===== src/rtl/rv64_alu_pkg.sv =====
// rv64_alu_pkg: shared types and decode constants for the RV64I execute-stage ALU.
// The optional legality check is controlled by RV64_ALU_ILLEGAL_CHECK_EN (see rv64_alu.sv).
package rv64_alu_pkg;

  localparam int XLEN = 64;

  typedef enum logic {
    R_FORMAT = 1'b0,
    I_FORMAT = 1'b1
  } encoding_e;

  typedef struct packed {
    logic [6:0]  opcode;
    logic [4:0]  rs1;
    logic [2:0]  funct3;
    logic [4:0]  rs2;
    logic [4:0]  rd;
    logic [6:0]  funct7;
    logic [11:0] imm;
    encoding_e   encoding;
  } operation_specification;

  localparam logic [6:0] OP     = 7'b0110011;
  localparam logic [6:0] OP_IMM = 7'b0010011;

  localparam logic [2:0] F3_ADD  = 3'b000;
  localparam logic [2:0] F3_SLL  = 3'b001;
  localparam logic [2:0] F3_SLT  = 3'b010;
  localparam logic [2:0] F3_SLTU = 3'b011;
  localparam logic [2:0] F3_XOR  = 3'b100;
  localparam logic [2:0] F3_SR   = 3'b101;
  localparam logic [2:0] F3_OR   = 3'b110;
  localparam logic [2:0] F3_AND  = 3'b111;

  localparam logic [6:0] F7_BASE = 7'h00;
  localparam logic [6:0] F7_ALT  = 7'h20;

  // imm[11:6] patterns for OP-IMM shifts
  localparam logic [5:0] IMM_HI_LOGIC = 6'b000000;
  localparam logic [5:0] IMM_HI_ARITH = 6'b010000;

endpackage


===== src/rtl/rv64_alu_shifter.sv =====
// rv64_alu_shifter: combinational 64-bit SLL / SRL / SRA.
module rv64_alu_shifter
  import rv64_alu_pkg::*;
(
  input  logic [XLEN-1:0] data,
  input  logic [5:0]      amount,
  input  logic            left,
  input  logic            arith,
  output logic [XLEN-1:0] result
);

  // Left shifts ignore arith; right shifts fill with the sign bit when arith is set.
  always_comb begin
    result = data;
    if (left) begin
      result = data << amount;
    end else if (arith) begin
      result = $unsigned($signed(data) >>> amount);
    end else begin
      result = data >> amount;
    end
  end

endmodule


===== src/rtl/rv64_alu.sv =====
// rv64_alu: single-cycle-registered RV64I integer ALU (OP / OP-IMM).
// Optional feature macro: RV64_ALU_ILLEGAL_CHECK_EN -- when defined, illegal
// encodings clear result_valid; when undefined, no legality check is applied.
//
// Valid semantics: result/result_valid are registered one cycle after the inputs
// are sampled. result_valid is high when the operands were ready (lhs_valid, and
// rhs_valid for R_FORMAT) and the decode was accepted. There is no ready/backpressure;
// one operation is accepted every cycle. result is don't-care when result_valid is 0.
module rv64_alu
  import rv64_alu_pkg::*;
#(
  parameter int DATA_WIDTH = 64
) (
  input  logic                   clk,
  input  logic                   rst,
  input  logic [DATA_WIDTH-1:0]  lhs,
  input  logic [DATA_WIDTH-1:0]  rhs,
  input  logic                   lhs_valid,
  input  logic                   rhs_valid,
  input  operation_specification op_spec,
  output logic [DATA_WIDTH-1:0]  result,
  output logic                   result_valid
);

  logic                  is_r;
  logic [DATA_WIDTH-1:0] operand_b;
  logic [5:0]            shamt;
  logic                  alt_f7;
  logic                  imm_hi_arith;
  logic                  do_sub;
  logic                  do_arith_shift;
  logic                  shift_left;
  logic [DATA_WIDTH-1:0] shift_out;
  logic [DATA_WIDTH-1:0] alu_out;
  logic                  operands_ready;
  logic                  legal;
  logic                  unused_fields;

  // Register-source fields are tracked by the pipeline, not used for the computation.
  assign unused_fields = ^{op_spec.rs1, op_spec.rs2, op_spec.rd, op_spec.opcode};

  // Operand B / shift amount selection and arithmetic-variant decode.
  // Unrecognised funct7 / imm[11:6] values fall through to the base (non-alt) operation.
  always_comb begin
    is_r           = (op_spec.encoding == R_FORMAT);
    operand_b      = is_r ? rhs : {{(DATA_WIDTH-12){op_spec.imm[11]}}, op_spec.imm};
    shamt          = is_r ? rhs[5:0] : op_spec.imm[5:0];
    alt_f7         = (op_spec.funct7 == F7_ALT);
    imm_hi_arith   = (op_spec.imm[11:6] == IMM_HI_ARITH);
    do_sub         = is_r && alt_f7 && (op_spec.funct3 == F3_ADD);
    do_arith_shift = is_r ? alt_f7 : imm_hi_arith;
    shift_left     = (op_spec.funct3 == F3_SLL);
  end

  rv64_alu_shifter u_shifter (
    .data   (lhs),
    .amount (shamt),
    .left   (shift_left),
    .arith  (do_arith_shift),
    .result (shift_out)
  );

  // Result mux by funct3.
  always_comb begin
    alu_out = '0;
    unique case (op_spec.funct3)
      F3_ADD:  alu_out = do_sub ? (lhs - operand_b) : (lhs + operand_b);
      F3_SLL:  alu_out = shift_out;
      F3_SLT:  alu_out = {{(DATA_WIDTH-1){1'b0}}, ($signed(lhs) < $signed(operand_b))};
      F3_SLTU: alu_out = {{(DATA_WIDTH-1){1'b0}}, (lhs < operand_b)};
      F3_XOR:  alu_out = lhs ^ operand_b;
      F3_SR:   alu_out = shift_out;
      F3_OR:   alu_out = lhs | operand_b;
      F3_AND:  alu_out = lhs & operand_b;
      default: alu_out = '0;
    endcase
  end

  // Operand readiness and decode legality.
  always_comb begin
    operands_ready = lhs_valid && (!is_r || rhs_valid);
    legal          = 1'b1;
`ifdef RV64_ALU_ILLEGAL_CHECK_EN
    if (is_r) begin
      if (op_spec.opcode != OP) legal = 1'b0;
      if (op_spec.funct7 != F7_BASE && op_spec.funct7 != F7_ALT) legal = 1'b0;
      if (alt_f7 && op_spec.funct3 != F3_ADD && op_spec.funct3 != F3_SR) legal = 1'b0;
    end else begin
      if (op_spec.opcode != OP_IMM) legal = 1'b0;
      if (op_spec.funct3 == F3_SLL && op_spec.imm[11:6] != IMM_HI_LOGIC) legal = 1'b0;
      if (op_spec.funct3 == F3_SR && op_spec.imm[11:6] != IMM_HI_LOGIC && !imm_hi_arith)
        legal = 1'b0;
    end
`endif
  end

  // Output register with synchronous active-low reset.
  always_ff @(posedge clk) begin
    if (!rst) begin
      result       <= '0;
      result_valid <= 1'b0;
    end else begin
      result       <= alu_out;
      result_valid <= operands_ready && legal;
    end
  end

endmodule


===== config.mk =====
export PLATFORM = asap7
export DESIGN_NAME = rv64_alu
export DESIGN_NICKNAME = d
export VERILOG_FILES = /design/src/rtl/rv64_alu_pkg.sv /design/src/rtl/rv64_alu_shifter.sv /design/src/rtl/rv64_alu.sv
export SDC_FILE = /design/constraint.sdc
export NUM_CORES = 1
export LEC_CHECK = 0
export BUFFER_PORTS_ARGS = -buffer_cell BUFx4_ASAP7_75t_R
export CORE_MARGIN = 2
export CORE_UTILIZATION = 65
export CORNER = TC
export DETAILED_ROUTE_END_ITERATION = 6
export PLACE_DENSITY = 0.94
export SLEW_MARGIN = 20
export SYNTH_ARGS = -nofsm -noshare
export SYNTH_HDL_FRONTEND = slang
export SYNTH_HIERARCHICAL = 1
export SYNTH_MINIMUM_KEEP_SIZE = 0
export SYNTH_SLANG_ARGS = --single-unit

===== constraint.sdc =====
# times in ps, capacitances in fF
create_clock -name clk -period 805 [get_ports clk]
set_input_delay 80.5 -clock clk [delete_from_list [all_inputs] [get_ports clk]]
set_output_delay 80.5 -clock clk [all_outputs]
set_load 2 [all_outputs]

==> results of run 1 <==
registers in the layout, indices dropped and copies added (netlist names):
register,flops
result,64
result_valid,1
per-layer routing:
| layer | wire, um | vias to the layer above | global-route usage |
|---|---|---|---|
| M7 | 82 | - | 0.00901 |
| M4 | 3810 | 1369 | 0.113 |
| M5 | 1430 | 199 | 0.0922 |
| M3 | 6990 | 6968 | 0.367 |
| M6 | 170 | 38 | 0.00758 |
| M2 | 3610 | 22900 | 0.373 |
| M1 | - | 15700 | - |
layout by cell type, fill, tap and decap left out, types with 47 or more instances in the layout:
cell and count:
AO22x1 81, OR3x1 245, AO221x1 90, NAND2x1 261
BUFx4 218, NOR2x1 156, AOI21x1 138, INVx1 286
OA21x2 240, XNOR2x2 121, OR2x2 84, AO222x2 47
OA211x2 334, OAI21x1 135, AND3x1 203, MAJx2 148
DFFHQNx1 65, AO32x1 75, AND2x2 270, AO21x1 535
where the power goes:
group | internal, mW | total (mW) | switching, mW
sequential | 0.109 | 0.112 | 0.00316
combinational | 0.410 | 0.912 | 0.502
clock | 0.0594 | 0.110 | 0.0505
total | 0.578 | 1.13 | 0.555
worst max-delay path, stage by stage:
cell	delay (ps)
BUFx6f	27
INVx5	40
AOI21x1	31
INVx3	23
BUFx6f	62
NOR2x1	111
OA211x2	75
AO21x1	27
OR2x2	32
AO222x2	53
NOR2x1	13
OA21x2	31
AO32x1	26
AO22x1	30
cell families (layout without fill, tap and decap cells):
family          count (synthesis)  in the layout  synth area share
compound gates               1895           1895             0.488
xor+xnor                      183            183            0.0657
fa+ha+maj                     148            148            0.0431
buf+inv                       699            585             0.101
flops                          65             65            0.0421
simple gates                 1307           1307             0.261
final timing paths:
kind,startpoint,end,cells after the start
worst max-delay path,op_spec[0],result[40],14
worst min-delay path,rst,result[37],2
layout make-up:
type | instances | area (um^2)
multi-input cells | 3533 | 386
well taps | 241 | 7.03
inverters | 298 | 13.5
flip-flops and latches | 65 | 19.0
clock buffers | 11 | 2.22
repair buffers | 271 | 29.0
clock inverters | 5 | 0.729
fillers | 3064 | 223
through the flow:
step	cell area (um^2)	worst slack, ps	util
6_report	458	134	0.673
5_1_grt	458	156	0.673
4_1_cts	456	188	0.670
3_5_place_dp	453	119	0.666
3_3_place_gp	453	126	0.666
2_1_floorplan	450	287	-
==> reports/metrics.yaml, run 1 <==
worst_setup_path:
  criticalPathCategory: "primary input to flop"
  worstPathRequired_ps: 851
  worstSetupEndpointType: "flop"
  critPathArrivalTime_ps: 717
  worstSetupStartpointType: "primary input"
  cp_max_fo: 137
sta:
  rsz0062_at_grt: "false"
  tns_ps: 0
  worst_hold_slack_ps: 56.5
  final.period_utilization: 0.833
  slew_headroom: -0.0628
  tightestPinTransition_ps: 340
  finalSetupViolCount: 0
  fmax_mhz: 1490
  slew_violations: 22
  finalHoldViolCount: 0
  min_period_ps: 671
clock_tree:
  ctsResizeCount: 0
  ctsHoldBuffers: 0
  clk_path_buf_depth: 2
  htreeDepth: 3
  root_buffer: "BUFx8"
  clk_pin_slew_worst_paths_ps: 16
  cts_tree: "done"
  cts_buffers: 9
  cts_num_sinks: 65
  post-cts-setup-buffers: 0
synthesis:
  synth_top_area_frac: 0.104
  synth.top_cells.by_count: "535 x AO21x1, 344 x BUFx2, 334 x OA211x2, 291 x INVx1, 270 x AND2x2"
  syn_area_um2: 450
  yosys-top-cells-area: "AO21x1 10%, OA211x2 8.6%, BUFx2 5.6%"
  ys_seq_area_frac: 0.0421
  synth_warnings: 33
  synth_most_common_cell: "AO21x1"
  async_flop_share: 0
  synth_flop_cell: "DFFHQNx1"
  syn_nets: 4474
  ys_types: 52
  ys_ff_latch: 65
  syn_avg_cell_area_um2: 0.105
  postSynthCellCount: 4297
  yosysTopAreaCell: "AO21x1"
routing:
  vias: 47200
  avgViaCountPerCell: 10.7
  initialDrtViolationCount: 2218
  drc: 0
  wl_per_cell_um: 3.64
  ant_nets: 0
  drt-pass1-iter-count: 7
  routed_wirelength_mm: 16.1
place:
  place_inst: 4404
  place_congestion: 0.785
  port_buffers: 219
  hpwl_mm: 12.4
floorplanning:
  pin_count: 242
  row_count: 96
  core_area_um2: 680
  die_w_um: 30.3
  dieArea_um2: 919
  die_h_um: 30.3
  start_util: 0.662
flow_run:
  cap_violations: 0
global_routing:
  grt_pass1_vias: 38900
  grt_pass1_wl_mm: 22.7
  grt_use_total: 0.194
  grt_overflow_total: 0
  grt_max_degree: 155
layout:
  final_layout_size_suffix_gt1_frac: 0.409
  fin_cells: 4424
  syn_to_final_growth_pct: 1.59
  nets: 4355
  diodes: 0
min_path:
  hold_class: "primary input to flop"
power_and_ir_drop:
  p_total_mw: 1.13
  power_density_mw_per_mm2: 2480
  irDropWorstVdd_mv: 1.23
  p_leak_nw: 370
outcome:
  violations: "slew limit"
  outcome: "complete, but fails checks"
(Power assumes the default switching activity.)
==> run 2: changes to the inputs <==
--- a/config.mk
+++ b/config.mk
@@ -7,10 +7,10 @@
 export LEC_CHECK = 0
 export BUFFER_PORTS_ARGS = -buffer_cell BUFx4_ASAP7_75t_R
 export CORE_MARGIN = 2
-export CORE_UTILIZATION = 65
+export CORE_UTILIZATION = 57
 export CORNER = TC
 export DETAILED_ROUTE_END_ITERATION = 6
-export PLACE_DENSITY = 0.94
+export PLACE_DENSITY = 0.88
 export SLEW_MARGIN = 20
 export SYNTH_ARGS = -nofsm -noshare
 export SYNTH_HDL_FRONTEND = slang
==> constraint.sdc (replaced) <==
# times in ps, capacitances in fF
create_clock -name clk -period 570 [get_ports clk]
set_input_delay 57 -clock clk [delete_from_list [all_inputs] [get_ports clk]]
set_output_delay 57 -clock clk [all_outputs]
set_load 2 [all_outputs]
==> run 2 against run 1 <==
The run now ends clean. Sequential share of layout area is 0.093 points lower. Sequential power rose by 41%. Setup slack lost 98 ps. Count of clock-buffer cells in the layout grew 2. First-iteration DRC count fell by 17%. Critical path type unchanged. Critical endpoint is now result[6].
==> reports/metrics.yaml, run 2 (same netlist as run 1, synthesis figures left out) <==
routing:
  wl_m4_mm: 3.66  # was 3.81 mm
  routed_wirelength_mm: 16.4  # was 16.1 mm
  initialDrtViolationCount: 1851  # was 2218
  wl_m2_mm: 3.92  # was 3.61 mm
  routed-wl-m3_mm: 7.28  # was 6.99 mm
  vias: 47200  # about the same
  ant_nets: 0  # unchanged
  drt-pass1-iter-count: 7  # unchanged
  wl_per_cell_um: 3.62  # was 3.64 um
  drc: 0  # unchanged
  avgViaCountPerCell: 10.4  # was 10.7
floorplanning:
  die_w_um: 32.1  # was 30.3 um
  dieArea_mm2: 0.00103  # was 919 um^2
  row_count: 103  # was 96
  core_area_um2: 779  # was 680 um^2
  start_util: 0.578  # was 0.662
  die_h_um: 32.1  # was 30.3 um
  pin_count: 242  # unchanged
clock_tree:
  htreeDepth: 3  # unchanged
  cts_tree: "done"  # unchanged
  ctsResizeCount: 0  # unchanged
  clk_path_buf_depth: 2  # unchanged
  cts_num_sinks: 65  # unchanged
  ctsHoldBuffers: 0  # unchanged
  post-cts-setup-buffers: 0  # unchanged
  root_buffer: "BUFx8"  # unchanged
  cts_buffers: 9  # unchanged
  clk_pin_slew_worst_paths_ps: 18  # was 16 ps
sta:
  tns_ps: 0  # unchanged
  finalHoldViolCount: 0  # unchanged
  tightestPinTransition_ps: 212  # was 340 ps
  slew_headroom: 0.337  # was -0.0628
  slew_violations: 0  # was 22
  final.period_utilization: 0.936
  min_period_ps: 534
  fmax_mhz: 1870
  worst_slack_ps: 36.5  # was 134 ps
  rsz0062_at_grt: "false"  # unchanged
  worst_hold_slack_ps: 34.3  # was 56.5 ps
  finalSetupViolCount: 0  # unchanged
place:
  hpwl_mm: 13.1  # was 12.4 mm
  port_buffers: 219  # unchanged
  preCtsSetupSlack_ps: 16.2  # was 119 ps
  place_congestion: 0.773  # was 0.785
  place_area_um2: 464  # was 453 um^2
layout:
  final_cell_mix: "535 x AO21x1, 334 x OA211x2, 286 x INVx1, 270 x AND2x2, 261 x NAND2x1"  # unchanged
  diodes: 0  # unchanged
  multi_input_area_um2: 386  # unchanged
  largest_register_ffs: 64  # unchanged
  top_register: "result"  # unchanged
  reg_top3: "result x64, result_valid x1"  # unchanged
  final_layout_size_suffix_gt1_frac: 0.421  # was 0.409
  final_cell_area_um2: 468  # was 458 um^2
  seq_area_um2: 19.0  # unchanged
  final_util: 0.601  # was 0.673
  syn_to_final_growth_pct: 3.93  # was 1.59%
  nets: 4438  # was 4355
  num-fill-cells: 3897  # was 3064
  mostFrequentLayoutCell: "AO21x1"  # unchanged
worst_setup_path:
  crit_top_cell: "AO221x1"
  crit_slowest_cell: "AOI211x1"  # was NOR2x1
  worstSetupEndpointType: "flop"  # unchanged
  cp_max_fo: 53  # was 137
  slowest_delay_ps: 53  # was 111 ps
  worstPathRequired_ps: 625  # was 851 ps
  critPathArrivalTime_ps: 588  # was 717 ps
  crit_buf_inv: 4  # unchanged
  worstSetupStartpointType: "primary input"  # unchanged
  path_cells: "BUFx6f > INVx5 > AOI21x1 > INVx8 > BUFx24 > NAND2x1 > OA211x2 > AO21x1 > AOI211x1 > AO221x1 > AO22x1 > AO221x1 > AO222x2 > AND2x2"  # was BUFx6f > INVx5 > AOI21x1 > INVx3 > BUFx6f > NOR2x1 > OA211x2 > AO21x1 > OR2x2 > AO222x2 > NOR2x1 > OA21x2 > AO32x1 > AO22x1
  cpLargestDelayFamily: "compound AO/OA/AOI/OAI gates"  # unchanged
  criticalPathCategory: "primary input to flop"  # unchanged
power_and_ir_drop:
  p_leak_nw: 385  # was 370 nW
  power_density_mw_per_mm2: 3500  # was 2480 mW/mm^2
  irDropWorstVdd_mv: 1.91  # was 1.23 mV
min_path:
  hold_class: "primary input to flop"  # unchanged
global_routing:
  grt_use_total: 0.177  # was 0.194
  grt_pass1_vias: 38400  # was 38.9k
  grt_overflow_total: 0  # unchanged
  grt_max_degree: 101  # was 155
  grt_pass1_wl_mm: 22.9  # was 22.7 mm
flow_run:
  cap_violations: 0  # unchanged
outcome:
  outcome: "complete, no violations"  # was complete, but fails checks
[run 2: cell types whose count changed in the layout (fill, tap and decap cells not counted), sizes merged]
cell	previous run	this run
BUF	282	367
INV	302	300
[run 2: metal layers]
| layer | GRT usage | part of all wire |
|---|---|---|
| M2 | 0.345 | 0.24 |
| M3 | 0.342 | 0.44 |
| M7 | 0.00477 | 0.0030 |
| M6 | 0.00545 | 0.0078 |
| M4 | 0.0963 | 0.22 |
| M5 | 0.0798 | 0.082 |
[run 2: per-stage QoR]
stage | power, mW | cells
after floorplan | 1.21 | 4297
after global placement | 1.42 | 4506
after detailed placement | 1.43 | 4506
after CTS | 1.59 | 4522
after global routing | 1.65 | 4524
final | 1.64 | 4524
[run 2: area by class of cell]
class / instances / share of cell area
multi-input cells: 3533 / 0.825
repair buffers: 354 / 0.0832
flip-flops and latches: 65 / 0.0405
inverters: 298 / 0.0288
well taps: 258 / 0.0161
clock buffers: 13 / 0.00542
clock inverters: 3 / 0.00106
[run 2: power breakdown]
group / total, mW / switching (mW) / internal [mW]
combinational: 1.32 / 0.719 / 0.598
sequential: 0.158 / 0.00462 / 0.154
clock: 0.162 / 0.0695 / 0.0920
[run 2: worst paths after layout]
check / from / to / slack (ps) / depth (start not counted)
min: rhs_valid / result_valid / 34 / 2
max: op_spec[0] / result[6] / 36 / 14
==> run 3: changes to the inputs <==
--- a/config.mk
+++ b/config.mk
@@ -10,7 +10,7 @@
 export CORE_UTILIZATION = 57
 export CORNER = TC
 export DETAILED_ROUTE_END_ITERATION = 6
-export PLACE_DENSITY = 0.88
+export PLACE_DENSITY = 0.81
 export SLEW_MARGIN = 20
 export SYNTH_ARGS = -nofsm -noshare
 export SYNTH_HDL_FRONTEND = slang
==> run 3 against run 2 <==
First-iteration DRC count fell by 7.2%. Hold slack got worse by 0.52 ps. Sequential share of layout area barely moved. Sequential cell count did not move. Clock power fell by 13%. Sequential power barely moved. Count of clock-buffer cells in the layout fell by 3. Highest routed layer unchanged. Die area did not move. Global-route usage rose by 0.27 points. Fmax rose by 0.65%. Largest cell class unchanged. Largest power group unchanged.
==> reports/metrics.yaml, run 3 (same netlist as run 1, synthesis figures left out) <==
min_path:
  holdPathStages: 2  # unchanged
  min_to: "result_valid"  # unchanged
  hold_class: "primary input to flop"  # unchanged
  hold_start: "rhs_valid"  # unchanged
global_routing:
  grt_overflow_total: 0  # unchanged
  grt_max_degree: 68  # was 101
  grt_pass1_wl_mm: 23.2  # was 22.9 mm
  grt_use_total: 0.180  # was 0.177
  grt_pass1_vias: 37900  # was 38.4k
worst_setup_path:
  critPathArrivalTime_ps: 585  # was 588 ps
  cp_max_fo: 48  # was 53
  startpoint: "op_spec[0]"  # unchanged
  worstSetupStartpointType: "primary input"  # unchanged
  criticalPathCategory: "primary input to flop"  # unchanged
  worstSetupEndpointType: "flop"  # unchanged
  worstPathRequired_ps: 624  # was 625 ps
flow_run:
  cap_violations: 0  # unchanged
floorplanning:
  die_h_um: 32.1  # unchanged
  pin_count: 242  # unchanged
  row_count: 103  # unchanged
  start_util: 0.578  # unchanged
  dieArea_mm2: 0.00103  # unchanged
  core_area_um2: 779  # unchanged
  die_w_um: 32.1  # unchanged
clock_tree:
  htreeDepth: 3  # unchanged
  post-cts-setup-buffers: 0  # unchanged
  ctsResizeCount: 0  # unchanged
  root_buffer: "BUFx8"  # unchanged
  cts_buffers: 9  # unchanged
  clk_pin_slew_worst_paths_ps: 19  # was 18 ps
  clk_path_buf_depth: 2  # unchanged
  cts_tree: "done"  # unchanged
  cts_num_sinks: 65  # unchanged
  ctsHoldBuffers: 0  # unchanged
routing:
  initialDrtViolationCount: 1717  # was 1851
  wl_per_cell_um: 3.64  # was 3.62 um
  drc: 0  # unchanged
  vias: 46600  # was 47.2k
  routed_wirelength_mm: 16.5  # was 16.4 mm
  ant_nets: 0  # unchanged
  drt-pass1-iter-count: 5  # was 7
  avgViaCountPerCell: 10.3  # was 10.4
layout:
  fin_cells: 4543  # was 4524
  diodes: 0  # unchanged
  nets: 4457  # was 4438
  num-fill-cells: 4291  # was 3897
  final_layout_size_suffix_gt1_frac: 0.423  # was 0.421
  reg_top3: "result x64, result_valid x1"  # unchanged
  syn_to_final_growth_pct: 3.87  # was 3.93%
  final_cell_mix: "535 x AO21x1, 334 x OA211x2, 286 x INVx1, 270 x AND2x2, 261 x NAND2x1"  # unchanged
  top_register: "result"  # unchanged
  largest_register_ffs: 64  # unchanged
  final_cell_area_um2: 468  # about the same
  mostFrequentLayoutCell: "AO21x1"  # unchanged
sta:
  tightestPinTransition_ps: 185  # was 212 ps
  slew_headroom: 0.422  # was 0.337
  fmax_mhz: 1890  # was 1870 MHz
  finalHoldViolCount: 0  # unchanged
  worst_hold_slack_ps: 33.8  # was 34.3 ps
  final.period_utilization: 0.930  # was 0.936
  finalSetupViolCount: 0  # unchanged
  min_period_ps: 530  # was 534 ps
  slew_violations: 0  # unchanged
  tns_ps: 0  # unchanged
  rsz0062_at_grt: "false"  # unchanged
power_and_ir_drop:
  p_sw_frac: 0.491  # was 0.485
  p_seq_frac: 0.099  # was 0.097
  p_total_mw: 1.61  # was 1.64 mW
  p_leak_nw: 384  # was 385 nW
  pwr-share-comb: 0.814  # was 0.805
  pwr-share-clk: 0.087  # was 0.099
  power_density_mw_per_mm2: 3450  # was 3500 mW/mm^2
  p_int_mw: 0.821  # was 0.843 mW
  switchingPower_mw: 0.793  # about the same
  irDropWorstVdd_mv: 1.74  # was 1.91 mV
place:
  place_congestion: 0.771  # was 0.773
  place_inst: 4527  # was 4506
  hpwl_mm: 13.3  # was 13.1 mm
  port_buffers: 219  # unchanged
  place_area_um2: 465  # was 464 um^2
outcome:
  outcome: "complete, no violations"  # unchanged
-- run 3: critical path: stages --
cell     delay (ps)
BUFx6f           26
BUFx6f           32
AND2x2           26
BUFx10           27
AOI21x1          64
XNOR2x2          45
NOR2x1           18
AO21x1           30
AO21x1           23
AO221x1          30
AO32x1           32
AO21x1           28
XNOR2x1          24
AO222x2          41
AND2x4           20
-- run 3: power groups by stage --
| stage | Sequential [mW] | Combinational, mW | Clock, mW |
|---|---|---|---|
| after floorplan | 0.162 | 1.04 | 0 |
| after global placement | 0.164 | 1.26 | 0 |
| after detailed placement | 0.164 | 1.27 | 0 |
| after CTS | 0.159 | 1.28 | 0.142 |
| after global routing | 0.159 | 1.33 | 0.147 |
| final | 0.159 | 1.31 | 0.141 |
-- run 3: area by class of cell --
type	count	area, um^2	area share
Sequential cell	65	19.0	0.0405
Multi-Input combinational cell	3533	386	0.825
Timing Repair Buffer	373	39.3	0.0840
Clock inverter	6	0.612	0.00131
Inverter	298	13.5	0.0288
Clock buffer	10	1.78	0.00380
Tap cell	258	7.52	0.0161
-- run 3: how the worst max path moves through the flow --
| stage | slack (ps) | end | cells past startpoint |
|---|---|---|---|
| after detailed placement | 21 | result[56] | 15 |
| after floorplan | 75 | result[0] | 17 |
| final | 40 | result[61] | 15 |
| after global placement | 22 | result[56] | 15 |
| after CTS | 90 | result[61] | 16 |
| after global routing | 47 | result[61] | 16 |
-- run 3: metal layers --
metal | wire length [um] | track usage | vias up
M2 | 4260 | 0.365 | 23500
M4 | 3590 | 0.0961 | 981
M6 | 118 | 0.00474 | 16
M3 | 7440 | 0.350 | 6103
M5 | 1060 | 0.0638 | 111
M1 | - | - | 15900
M7 | 56 | 0.00558 | -
-- run 3: stage by stage --
| stage | util | setup slack, ps |
|---|---|---|
| 6_report | 0.600 | 39.9 |
| 5_1_grt | 0.600 | 47.0 |
| 4_1_cts | 0.600 | 89.7 |
| 3_5_place_dp | 0.597 | 20.8 |
| 3_3_place_gp | 0.597 | 22.2 |
| 2_1_floorplan | - | 75.3 |
